===== src/rtl/needs_pkg.sv =====
`default_nettype none
// +--------------------------------------------------------------------+
// | needs_pkg                                                          |
// | Shared stat indices, limits, FSM states and saturating helpers.    |
// | Revision: 1.0                                                      |
// +--------------------------------------------------------------------+
package needs_pkg;

    localparam int HUNGER    = 0;
    localparam int HAPPINESS = 1;
    localparam int HEALTH    = 2;
    localparam int HYGIENE   = 3;
    localparam int ENERGY    = 4;
    localparam int SOCIAL    = 5;
    localparam int NUM_STATS = 6;
    localparam int STAT_MAX  = 15;
    localparam int STAT_W    = 4;

    typedef logic [STAT_W-1:0] stat_t;

    typedef enum logic [1:0] {
        ST_IDLE  = 2'd0,
        ST_DECAY = 2'd1,
        ST_CARE  = 2'd2,
        ST_DEAD  = 2'd3
    } state_e;

    function automatic stat_t sat_inc(input stat_t v);
        return (v == stat_t'(STAT_MAX)) ? v : v + stat_t'(1);
    endfunction

    function automatic stat_t sat_sub(input stat_t v, input stat_t amt);
        return (v > amt) ? v - amt : '0;
    endfunction

endpackage
`default_nettype wire


===== src/rtl/tick_divider.sv =====
`default_nettype none
// +--------------------------------------------------------------------+
// | tick_divider                                                       |
// | Free-running 0..TICK_DIV-1 counter, one-cycle tick on the last.    |
// | Revision: 1.0                                                      |
// +--------------------------------------------------------------------+
module tick_divider #(
    parameter int TICK_DIV = 1000000
) (
    input  logic clk,
    input  logic reset,
    output logic tick
);
    localparam int CNT_W = $clog2(TICK_DIV);
    localparam logic [CNT_W-1:0] c_last = CNT_W'(TICK_DIV - 1);

    logic [CNT_W-1:0] cnt_q, cnt_d;

    always_comb begin
        tick  = (cnt_q == c_last);
        cnt_d = tick ? '0 : cnt_q + 1'b1;
    end

    always_ff @(posedge clk) begin
        if (reset) begin
            cnt_q <= '0;
        end else begin
            cnt_q <= cnt_d;
        end
    end

endmodule
`default_nettype wire


===== src/rtl/needs_scheduler.sv =====
`default_nettype none
// +--------------------------------------------------------------------+
// | needs_scheduler                                                    |
// | Periodic six-stat decay with care requests and a terminal state.   |
// | Revision: 1.0                                                      |
// +--------------------------------------------------------------------+
module needs_scheduler
    import needs_pkg::*;
#(
    parameter int TICK_DIV    = 1000000,
    parameter int CARE_AMOUNT = 4
) (
    input  logic       clk,
    input  logic       reset,
    input  logic       action_valid,
    input  logic [2:0] action_sel,
    output logic       action_ready,
    output logic [3:0] hunger,
    output logic [3:0] happiness,
    output logic [3:0] health,
    output logic [3:0] hygiene,
    output logic [3:0] energy,
    output logic [3:0] social,
    output logic       busy,
    output logic       dead
);
    localparam stat_t      c_care     = stat_t'(CARE_AMOUNT);
    localparam logic [2:0] c_last_idx = 3'(NUM_STATS - 1);

    state_e     state_q, state_d;
    logic [2:0] idx_q, idx_d;
    logic [2:0] sel_q, sel_d;
    logic       pend_q, pend_d;
    stat_t      stats_q [NUM_STATS];
    stat_t      stats_d [NUM_STATS];
    logic       tick_raw, tick, handshake;

    tick_divider #(
        .TICK_DIV (TICK_DIV)
    ) u_tick_divider (
        .clk   (clk),
        .reset (reset),
        .tick  (tick_raw)
    );

    // Ticks are ignored once dead so nothing can leave the terminal state.
    assign tick         = tick_raw && (state_q != ST_DEAD);
    assign action_ready = (state_q == ST_IDLE) && !tick && !pend_q;
    assign handshake    = action_valid && action_ready;

    always_comb begin
        state_d = state_q;
        idx_d   = idx_q;
        sel_d   = sel_q;
        pend_d  = pend_q;
        stats_d = stats_q;
        case (state_q)
            ST_IDLE: begin
                if (tick || pend_q) begin
                    state_d = ST_DECAY;
                    idx_d   = '0;
                    pend_d  = 1'b0;
                end else if (handshake) begin
                    state_d = ST_CARE;
                    sel_d   = action_sel;
                end
            end
            ST_DECAY: begin
                stats_d[idx_q] = sat_inc(stats_q[idx_q]);
                if (tick) pend_d = 1'b1;
                if (idx_q == c_last_idx) begin
                    state_d = (stats_q[HUNGER] == stat_t'(STAT_MAX)) ? ST_DEAD : ST_IDLE;
                end else begin
                    idx_d = idx_q + 3'd1;
                end
            end
            ST_CARE: begin
                // Selectors past the last stat are accepted as no-ops.
                if (sel_q <= c_last_idx) stats_d[sel_q] = sat_sub(stats_q[sel_q], c_care);
                if (tick) pend_d = 1'b1;
                state_d = ST_IDLE;
            end
            default: ;
        endcase
    end

    always_ff @(posedge clk) begin
        if (reset) begin
            state_q <= ST_IDLE;
            idx_q   <= '0;
            sel_q   <= '0;
            pend_q  <= 1'b0;
            for (int i = 0; i < NUM_STATS; i++) stats_q[i] <= '0;
        end else begin
            state_q <= state_d;
            idx_q   <= idx_d;
            sel_q   <= sel_d;
            pend_q  <= pend_d;
            stats_q <= stats_d;
        end
    end

    assign busy      = (state_q == ST_DECAY) || (state_q == ST_CARE);
    assign dead      = (state_q == ST_DEAD);
    assign hunger    = stats_q[HUNGER];
    assign happiness = stats_q[HAPPINESS];
    assign health    = stats_q[HEALTH];
    assign hygiene   = stats_q[HYGIENE];
    assign energy    = stats_q[ENERGY];
    assign social    = stats_q[SOCIAL];

endmodule
`default_nettype wire


===== config.mk =====
export PLATFORM = asap7
export DESIGN_NAME = needs_scheduler
export DESIGN_NICKNAME = d
export VERILOG_FILES = /design/src/rtl/needs_pkg.sv /design/src/rtl/tick_divider.sv /design/src/rtl/needs_scheduler.sv
export SDC_FILE = /design/constraint.sdc
export NUM_CORES = 1
export LEC_CHECK = 0
export BUFFER_PORTS_ARGS = -buffer_cell BUFx4_ASAP7_75t_R
export CAP_MARGIN = 10
export CORE_ASPECT_RATIO = 0.6
export CORE_MARGIN = 2
export CORE_UTILIZATION = 52
export CORNER = BC
export CTS_CLUSTER_DIAMETER = 15
export DETAILED_ROUTE_END_ITERATION = 7
export PLACE_DENSITY = 0.69
export SLEW_MARGIN = 10
export SYNTH_ARGS = -nofsm -noshare
export SYNTH_HDL_FRONTEND = slang
export SYNTH_HIERARCHICAL = 1
export SYNTH_MINIMUM_KEEP_SIZE = 0
export SYNTH_SLANG_ARGS = --single-unit

===== constraint.sdc =====
# times in ps, capacitances in fF
create_clock -name clk -period 501 [get_ports clk]
set_input_delay 50.1 -clock clk [delete_from_list [all_inputs] [get_ports clk]]
set_output_delay 50.1 -clock clk [all_outputs]
set_load 2 [all_outputs]

# Word level (Yosys, flattened, before mapping)
# Index checks and enable logic that the tools add are counted.
# word_totals
ff_bits	53
out_inout_bits	27
# op_classes
n_mux	27
n_eq_ne	14
n_addsub	4
bitwise_logic	3
order_cmp	6
n_reduce_logical	22
# op_table
cell	n
$bwmux 24	2
$pmux 24 s2	1
$mux 4	8
$bmux 4 s3	2
$demux 4 s3	2
$mux 24	1
$add 20x1->20 const B	1
$eq 20x20->1 const B	1
$reduce_and 3->1	4
$eq 4x4->1 const B	2
$ge 4x4->1 const B	2
$lt 4x1->1 const B	2
$mux 2	4
$ne 2x2->1 const B	4
$not 3->4	2
$logic_and 1x1->1	6
$mux 3	2
$pmux 2 s3	1
$pmux 3 s2	1
$reduce_bool 2->1	3
$add 4x1->4 const B	1
$eq 2x2->1 const B	2
$gt 4x3->1 const B	1
$ne 2x1->1 const B	2
other kinds (15)	19

# Logic depth before layout (Yosys ltp)
# Gate-level depths: netlist of run 1.
# depth
ltp_word	9
ltp_mapped	10
depth_no_buf	10

# Modules after synthesis
# Netlist of run 1, hierarchy kept.
# by_module_without_submodules
module	cells_per_inst	instances	area_each_um2
needs_scheduler	320	1	38.447
tick_divider	97	1	13.924

# Worst setup path before layout of run 1
# Ideal clock, no wire load.
# synth_path
path_kind	reg-to-reg
startpoint	register u_tick_divider.cnt_q[17]
endpoint	register idx_q[2]
setup_ps	15.0
synth_period_minus_slack_ps	240.3
path_slack_ps	260.7
arrival_ps	225.3
stages_incl_launch_ff	11
cell_sequence	DFFHQNx1 -> OR3x1 -> OR5x1 -> NOR3x1 -> INVx1 -> OA21x2 -> NAND2x1 -> OA21x2 -> NAND3x1 -> XNOR2x2 -> AND2x2
# synth_via
elab_chain_len	5
# synth_lines
element	line_no	rtl
from (decl)	tick_divider.sv:17	logic [CNT_W-1:0] cnt_q, cnt_d;
from (signal assigned)	tick_divider.sv:28	cnt_q <= cnt_d;
$eq 20x20->1	tick_divider.sv:20	tick = (cnt_q == c_last);
named net tick_raw	needs_scheduler.sv:36	logic tick_raw, tick, handshake;
$logic_and 1x1->1	needs_scheduler.sv:47	assign tick = tick_raw && (state_q != ST_DEAD);
$logic_or 1x1->1	needs_scheduler.sv:59	if (tick || pend_q) begin
$ne 2x1->1 (no source line)	--	
$reduce_and 3->1 (no source line)	--	
to (signal assigned)	needs_scheduler.sv:96	idx_q <= idx_d;
to (decl)	needs_scheduler.sv:31	logic [2:0] idx_q, idx_d;
# The timed path passes the listed nets, and every way through them passes these cells.
# A chain may end at the register's enable or synchronous reset.

# Worst setup path after layout of run 1
# layout_path
startpoint	register u_tick_divider.cnt_q[0]
endpoint	output action_ready
# layout_via
elab_chain_len	5
# layout_lines
element	line_no	rtl
$eq 20x20->1	tick_divider.sv:20	
named net tick_raw	needs_scheduler.sv:36	
$logic_and 1x1->1	needs_scheduler.sv:47	
$logic_not 1->1	needs_scheduler.sv:48	assign action_ready = (state_q == ST_IDLE) && !tick && !pend_q;
$logic_and 1x1->1 (2 in a row)	needs_scheduler.sv:48	
to (decl)	needs_scheduler.sv:17	output logic action_ready,
# The timed path passes the listed nets, and every way through them passes these cells.

==> results.sh, run 1 <==
export IMPL_setup_worst_path_start_class="register"
export IMPL_use_m4_pct=2.845
export IMPL_layout_common_cells="DFFHQNx1, INVx1, NAND2x1"
export IMPL_syn_avg_cell_area_um2=0.1256
export IMPL_postRouteAntennaNets=0
export IMPL_die_w_um=16.96
export IMPL_ys_top_cells_by_area="DFFHQNx1, OA211x2, NAND2x1"
export IMPL_cp_required_ps=451
export IMPL_grt_pass1_vias=3543
export IMPL_p_leak_uw=0.03489
export IMPL_syn_nets=423
export IMPL_wl_per_cell_um=2.452
export IMPL_num_io_pins=33
export IMPL_power_uw=335.1
export IMPL_place_port_buffers=32
export IMPL_layout_drive_gt1_share_pct=33.33
export IMPL_crit_chain="OR4x1 > OR3x1 > NOR3x1 > INVx1 > AND4x1 > BUFx4"
export IMPL_final_max_slew_violation_count=0
export IMPL_fin_util_pct=57.41
export IMPL_htreeDepth=2
export IMPL_synthArstFlopShare_pct=0
export IMPL_rows=28
export IMPL_fmax_mhz=3097
export IMPL_clk_path_buf_depth=2
export IMPL_core_area_um2=97.16
export IMPL_cellPowerDensity_nw_per_um2=6008
export IMPL_relSlewSlack_pct=56.84
export IMPL_ctsHoldBuffers=0
export IMPL_grt_ovfl_total=0
export IMPL_finalCritPeriodShare_pct=64.45
export IMPL_fillers=528
export IMPL_syn_inst=417
export IMPL_critPathCaptureType="output pin"
export IMPL_drc=0
export IMPL_cpMaxStageDelayCell="OR4x1"
export IMPL_path_max_fanout=11
export IMPL_nets=440
export IMPL_cpPeakStageDelay_ps=55
export IMPL_area_delta_synth_final_pct=6.515
export IMPL_setup_viol=0
export IMPL_yosysTopAreaCellShare_pct=29.51
export IMPL_use_m3_pct=12.15
export IMPL_synth_ff_type="DFFHQNx1"
export IMPL_max_slew_worst_pin_slew_ps=138.1
export IMPL_grt_busiest_layer="M2"
export IMPL_seqCellArea_um2=15.45
export IMPL_cts_buffers=5
export IMPL_grt_pass1_wl_mm=1.865
export IMPL_use_m2_pct=19.18
export IMPL_clkSlewWorstSetupHoldPaths_ps=23
export IMPL_num_vias=4058
export IMPL_cts_sinks=53
export IMPL_irDropWorstVdd_mv=1.792
export IMPL_clock_latency_ps=46
export IMPL_drv_cap=0
export IMPL_viasPerCell=8.265
export IMPL_cts_setup_buffers=0
export IMPL_cts_tree="built"
export IMPL_dpl_hpwl_um=924.2
export IMPL_hold_viol=0
export IMPL_crit_family="simple AND/OR/NAND/NOR gates"
export IMPL_skew_ps=4.321
export IMPL_yosys_area_top_type="DFFHQNx1"
export IMPL_drt_total_wl_mm=1.204
export IMPL_rsz0062_at_grt="false"
export IMPL_status="completed"
export IMPL_multi_input_area_um2=32.06
export IMPL_gp_congestion=0.5944
export IMPL_hp_class="in -> reg"
export IMPL_yosysSeqAreaShare_pct=29.51
export IMPL_grt_max_degree=24
export IMPL_drt_first_pass_iters=4
export IMPL_setup_tns_ps=0
export IMPL_dieArea_um2=199.6
export IMPL_cts_resized=0
export IMPL_dieHeight_um=11.77
export IMPL_drt_iter0_drc=136
export IMPL_critPathKind="reg -> out"
export IMPL_cp_arrival_ps=273
export IMPL_layout_cells_most_common="DFFHQNx1"
export IMPL_cts_root_buf="BUFx4"
export IMPL_track_usage_pct=7.334
export IMPL_timing_final_crit_period_ps=322.9
export IMPL_start_util_pct=53.90
export IMPL_ys_warn_count=33
export IMPL_syn_area_um2=52.37
export IMPL_cp_num_buf_inv=2
export IMPL_diodes=0
export IMPL_synth_cell_types=45
export IMPL_synth_seq_cells=53
## cell usage after synthesis (2+ instances only)
library cell,instances
AO21x1,24
OA211x2,33
BUFx5,2
BUFx2,11
OAI22x1,3
INVx1,47
AND2x2,19
NOR3x1,3
AOI221x1,6
NAND2x1,39
OR5x1,4
AO221x1,13
AO31x2,7
DFFHQNx1,53
BUFx4f,2
AO22x2,4
XOR2x2,2
NAND3x1,2
OR3x1,9
INVx3,3
AO32x1,2
AND3x2,3
OR2x2,5
NOR2x1,16
OAI21x1,18
AO21x2,2
AOI211x1,2
AOI21x1,11
BUFx6f,6
AND4x1,3
AND3x1,26
XNOR2x2,3
OR4x1,8
OA21x2,15
## metrics by stage
step                      setup slack, ps  hold WS, ps  area (µm²)  cells
after detailed placement            221.0        42.89       55.02    483
after CTS                           180.0        27.91       55.78    491
after global routing                167.1        26.96       55.78    491
final                               178.1        28.33       55.78    491
after global placement              220.3        42.36       55.02    483
after floorplan                     260.7        40.70       52.37    417
## routing by layer
| metal | part of all wire [%] | vias up | wire, µm |
|---|---|---|---|
| M3 | 41 | 338 | 488 |
| M1 | - | 1534 | - |
| M4 | 15 | 44 | 176 |
| M5 | 3.2 | 2 | 38 |
| M6 | 0 | 0 | 0 |
| M7 | 0 | - | 0 |
| M2 | 42 | 2140 | 500 |
## layout make-up
cell class              count  share of cell area (%)
inverters                  53                   4.679
multi-input cells         289                   57.48
clock buffers               6                   1.045
repair buffers             32                   5.855
clock inverters             2                  0.3136
flip-flops and latches     53                   27.71
well taps                  56                   2.927
## registers in the layout, summed over array words and instances (netlist names)
name / count
energy: 4
happiness: 4
health: 4
hunger: 4
hygiene: 4
idx_q: 3
pend_q: 1
sel_q: 3
social: 4
state_q: 2
u_tick_divider/cnt_q: 20
## cells by family after synthesis
kind of cell / synth area share (%)
flops: 29.51
xor+xnor: 1.531
compound gates: 34.99
simple gates: 24.69
buf+inv: 9.271
## worst paths after layout
path	startpoint	end	slack (ps)	depth (start not counted)
setup / recovery	u_tick_divider/cnt_q[0]$_SDFF_PP0_	action_ready	178	6
hold / removal	action_sel[2]	sel_q[2]$_SDFFE_PP0P_	28	2
setup reg to reg	u_tick_divider/cnt_q[0]$_SDFF_PP0_	idx_q[2]$_SDFFE_PP0P_	219	10
hold reg to reg	hygiene[0]$_SDFFE_PP0P_	hygiene[0]$_SDFFE_PP0P_	44	1
## where the power goes
part / total (µW) / internal [µW] / switching, µW
clock: 84.8 / 29.6 / 55.2
sequential: 176 / 165 / 11.3
combinational: 74.2 / 34.0 / 40.2
Power figures use the tool's default switching activity.
==> inputs of run 2 (changes only) <==
--- a/config.mk
+++ b/config.mk
@@ -13,7 +13,7 @@
 export CORNER = BC
 export CTS_CLUSTER_DIAMETER = 15
 export DETAILED_ROUTE_END_ITERATION = 7
-export PLACE_DENSITY = 0.69
+export PLACE_DENSITY = 0.71
 export SLEW_MARGIN = 10
 export SYNTH_ARGS = -nofsm -noshare
 export SYNTH_HDL_FRONTEND = slang
==> constraint.sdc (replaced) <==
# times in ps, capacitances in fF
create_clock -name clk -period 290 [get_ports clk]
set_input_delay 29 -clock clk [delete_from_list [all_inputs] [get_ports clk]]
set_output_delay 29 -clock clk [all_outputs]
set_load 2 [all_outputs]
==> run 2 against run 1 <==
Net effect: final cell count grew 2.0%; clock power grew to 2.7 times the previous value; global-route usage decreased by 0.21 points; sequential share of layout area down 0.76 points; critical endpoint unchanged; largest cell class unchanged.
==> results.sh, run 2 (same netlist as run 1, synthesis figures left out) <==
export IMPL_hp_class="in -> reg"
export IMPL_relSlewSlack_pct=71.33
export IMPL_dieArea_um2=199.6
export IMPL_largest_reg_flops=20
export IMPL_timing_final_crit_period_ps=273.7
export IMPL_htreeDepth=2
export IMPL_grt_pass1_wl_mm=1.827
export IMPL_final_area_um2=57.36
export IMPL_power_uw=667.9
export IMPL_final_cells=501
export IMPL_cts_root_buf="BUFx4"
export IMPL_cp_arrival_ps=245
export IMPL_viasPerCell=8.379
export IMPL_layout_cells_most_common="DFFHQNx1"
export IMPL_clkSlewWorstSetupHoldPaths_ps=24
export IMPL_cts_buffers=5
export IMPL_rows=28
export IMPL_cellPowerDensity_nw_per_um2=11640
export IMPL_grt_pass1_vias=3447
export IMPL_finalCritPeriodShare_pct=94.37
export IMPL_irDropWorstVdd_mv=3.677
export IMPL_placed_cells=493
export IMPL_post_dp_cell_area_um2=55.90
export IMPL_place_port_buffers=32
export IMPL_clk_path_buf_depth=2
export IMPL_num_vias=4198
export IMPL_path_max_fanout=7
export IMPL_die_w_um=16.96
export IMPL_fmax_mhz=3654
export IMPL_final_max_slew_violation_count=0
export IMPL_cts_setup_buffers=0
export IMPL_top_register="u_tick_divider/cnt_q"
export IMPL_postRouteAntennaNets=0
export IMPL_diodes=0
export IMPL_gp_congestion=0.6111
export IMPL_dieHeight_um=11.77
export IMPL_grt_ovfl_total=0
export IMPL_max_slew_worst_pin_slew_ps=91.75
export IMPL_start_util_pct=53.90
export IMPL_wl_per_cell_um=2.371
export IMPL_drt_first_pass_iters=3
export IMPL_setup_worst_path_start_class="register"
export IMPL_core_area_um2=97.16
export IMPL_cts_sinks=53
export IMPL_drv_cap=0
export IMPL_nets=450
export IMPL_cts_tree="built"
export IMPL_grt_max_degree=24
export IMPL_skew_ps=3.881
export IMPL_p_leak_uw=0.03698
export IMPL_track_usage_pct=7.128
export IMPL_fillers=520
export IMPL_critPathCaptureType="output pin"
export IMPL_cp_required_ps=261
export IMPL_setup_viol=0
export IMPL_rsz0062_at_grt="false"
export IMPL_layout_common_cells="DFFHQNx1, INVx1, NAND2x1"
export IMPL_drt_iter0_drc=143
export IMPL_cts_resized=0
export IMPL_hold_viol=0
export IMPL_clock_latency_ps=46
export IMPL_area_delta_synth_final_pct=9.522
export IMPL_fin_util_pct=59.03
export IMPL_layout_drive_gt1_share_pct=34.83
export IMPL_drc=0
export IMPL_ctsHoldBuffers=0
export IMPL_status="completed"
export IMPL_drt_total_wl_mm=1.188
export IMPL_setup_tns_ps=0
export IMPL_dpl_hpwl_um=924.9
export IMPL_critPathKind="reg -> out"
export IMPL_num_io_pins=33
==> run 2: cell types whose count changed in the layout (fill, tap and decap cells not counted), sizes merged <==
cell  change
BUF      +12
INV       -2
==> run 2: per-layer routing <==
layer	vias up	wire (µm)	global-route usage [%]
M2	2286	496	19.23
M5	0	24	1.121
M7	-	0	0
M4	31	183	2.746
M6	0	0	0
M3	327	483	11.67
M1	1554	-	-
==> run 2: power breakdown <==
part	switching, µW	leakage, µW	internal [µW]
combinational	79.5	0.0269	61.0
clock	93.8	0.00134	137
sequential	11.5	0.00870	285
total	185	0.0370	483
==> run 2: cell type report <==
cell class              count  area (µm²)  share of cell area (%)
inverters                  53       2.610                   4.550
repair buffers             42       4.141                   7.219
well taps                  56       1.633                   2.847
clock buffers               8       1.458                   2.542
flip-flops and latches     53       15.45                   26.94
multi-input cells         289       32.06                   55.90
==> run 2: stage by stage <==
step,worst slack (ps),hold slack [ps]
floorplan,49.68,36.50
global placement,41.18,42.24
detailed placement,38.93,43.16
CTS,16.07,7.084
global route,7.879,5.972
finish,16.32,7.554
==> run 2: final timing paths <==
| kind | endpoint | cells after the start | slack (ps) | start |
|---|---|---|---|---|
| setup / recovery | action_ready | 6 | 16 | u_tick_divider/cnt_q[16]$_SDFF_PP0_ |
| hold / removal | sel_q[1]$_SDFFE_PP0P_ | 2 | 8 | action_sel[1] |
| setup reg to reg | idx_q[2]$_SDFFE_PP0P_ | 10 | 41 | u_tick_divider/cnt_q[16]$_SDFF_PP0_ |
| hold reg to reg | hygiene[0]$_SDFFE_PP0P_ | 1 | 44 | hygiene[0]$_SDFFE_PP0P_ |
==> run 2: worst max-delay path, stage by stage (launching register included) <==
cell      delay [ps]
DFFHQNx1          50
OR3x1             31
OR5x1             42
NOR3x1            10
INVx1             11
AND4x1            27
BUFx4             27
==> inputs of run 3 (changes only) <==
--- a/config.mk
+++ b/config.mk
@@ -14,6 +14,7 @@
 export CTS_CLUSTER_DIAMETER = 15
 export DETAILED_ROUTE_END_ITERATION = 7
 export PLACE_DENSITY = 0.71
+export REMOVE_ABC_BUFFERS = 1
 export SLEW_MARGIN = 10
 export SYNTH_ARGS = -nofsm -noshare
 export SYNTH_HDL_FRONTEND = slang
==> run 3 against run 2 <==
Net effect: via count is 0.38% higher; routed wire length grew 3.5%; non-clock buffer count did not move; clock power shrank 16%; clock skew increased by 0.99 ps; first-iteration DRC count is 24% higher; worst hold slack gained 0.25 ps; critical path type unchanged; largest cell class unchanged.
==> results.sh, run 3 (same netlist as run 1, synthesis figures left out) <==
export IMPL_drt_total_wl_mm=1.229
export IMPL_timing_final_crit_period_ps=278.1
export IMPL_fmax_mhz=3596
export IMPL_grt_pass1_vias=3505
export IMPL_dpl_hpwl_um=948.1
export IMPL_place_port_buffers=32
export IMPL_cpPeakStageDelay_ps=50
export IMPL_largest_reg_flops=20
export IMPL_wl_m4_um=192
export IMPL_top_register="u_tick_divider/cnt_q"
export IMPL_die_w_um=16.96
export IMPL_final_cells=501
export IMPL_clkSlewWorstSetupHoldPaths_ps=25
export IMPL_clock_latency_ps=47
export IMPL_hp_class="in -> reg"
export IMPL_cpMaxStageDelayCell="DFFHQNx1"
export IMPL_num_vias=4214
export IMPL_postRouteAntennaNets=0
export IMPL_diodes=0
export IMPL_cts_buffers=5
export IMPL_layout_common_cells="DFFHQNx1, INVx1, NAND2x1"
export IMPL_clk_path_buf_depth=2
export IMPL_dieArea_um2=199.6
export IMPL_cellPowerDensity_nw_per_um2=11060
export IMPL_power_uw=630.9
export IMPL_critPathCaptureType="output pin"
export IMPL_area_delta_synth_final_pct=8.910
export IMPL_placed_cells=493
export IMPL_crit_chain="OR3x1 > OR5x1 > NOR3x1 > INVx1 > AND4x1 > BUFx4"
export IMPL_cts_sinks=53
export IMPL_p_leak_uw=0.03661
export IMPL_cp_arrival_ps=249
export IMPL_hold_viol=0
export IMPL_dieHeight_um=11.77
export IMPL_grt_ovfl_total=0
export IMPL_critPathKind="reg -> out"
export IMPL_layout_drive_gt1_share_pct=34.83
export IMPL_track_usage_pct=7.445
export IMPL_worst_slack_ps=11.89
export IMPL_grt_pass1_wl_mm=1.892
export IMPL_wl_m2_um=518
export IMPL_skew_ps=4.872
export IMPL_drt_iter0_drc=178
export IMPL_cts_setup_buffers=0
export IMPL_final_max_slew_violation_count=0
export IMPL_path_max_fanout=7
export IMPL_gp_congestion=0.6223
export IMPL_relSlewSlack_pct=70.74
export IMPL_cts_tree="built"
export IMPL_drv_cap=0
export IMPL_cts_root_buf="BUFx4"
export IMPL_htreeDepth=2
export IMPL_post_dp_cell_area_um2=55.90
export IMPL_num_io_pins=33
export IMPL_drt_first_pass_iters=2
export IMPL_rows=28
export IMPL_setup_viol=0
export IMPL_final_area_um2=57.04
export IMPL_setup_worst_path_start_class="register"
export IMPL_maxUsedRoutingLayer="M5"
export IMPL_core_area_um2=97.16
export IMPL_rsz0062_at_grt="false"
export IMPL_wl_per_cell_um=2.453
export IMPL_max_slew_worst_pin_slew_ps=93.64
export IMPL_irDropWorstVdd_mv=3.016
export IMPL_finalCritPeriodShare_pct=95.90
export IMPL_ctsHoldBuffers=0
export IMPL_start_util_pct=53.90
export IMPL_cts_resized=0
export IMPL_drc=0
export IMPL_cp_required_ps=261
export IMPL_layout_cells_most_common="DFFHQNx1"
export IMPL_nets=450
export IMPL_grt_max_degree=24
export IMPL_setup_tns_ps=0
export IMPL_m3_length_um=492
export IMPL_status="completed"
export IMPL_viasPerCell=8.411
export IMPL_dp_slack_ps=37.94
## run 3: stage by stage
step,hold slack [ps],util [%]
floorplan,24.81,-
global placement,42.49,57.53
detailed placement,42.90,57.53
CTS,6.823,58.70
global route,5.766,58.70
finish,7.805,58.70
## run 3: final cells by class
type,count,area (µm²)
fill,514,40.12
multi-input combinational,289,32.06
sequential,53,15.45
timing repair buffer,42,4.141
inverter,53,2.610
tap,56,1.633
clock buffer,7,1.064
clock inverter,1,0.07290
## run 3: report_power, final
| group | internal, µW | total (µW) | switching (µW) |
|---|---|---|---|
| clock | 97.7 | 194 | 96.3 |
| combinational | 60.8 | 143 | 81.9 |
| sequential | 285 | 294 | 9.56 |
| total | 443 | 631 | 188 |
## run 3: worst paths after layout
path / startpoint / endpoint / slack (ps) / cells past startpoint
worst max-delay path: u_tick_divider/cnt_q[16]$_SDFF_PP0_ / action_ready / 12 / 6
worst min-delay path: action_sel[1] / sel_q[1]$_SDFFE_PP0P_ / 8 / 2
worst max register to register: u_tick_divider/cnt_q[16]$_SDFF_PP0_ / idx_q[2]$_SDFFE_PP0P_ / 38 / 10
worst min register to register: hygiene[0]$_SDFFE_PP0P_ / hygiene[0]$_SDFFE_PP0P_ / 44 / 1
## run 3: layer usage
| metal | global-route usage [%] | up-vias |
|---|---|---|
| M2 | 20.20 | 2245 |
| M4 | 2.785 | 35 |
| M5 | 1.287 | 0 |
| M3 | 12.07 | 380 |
| M6 | 0 | 0 |
| M7 | 0 | - |
| M1 | - | 1554 |
## run 3: critical path: cells and delay by family, from the launching register on
family	cells	cell delay (ps)
DFF	1	50
buffers and inverters	2	39
and+or+nand+nor	4	113
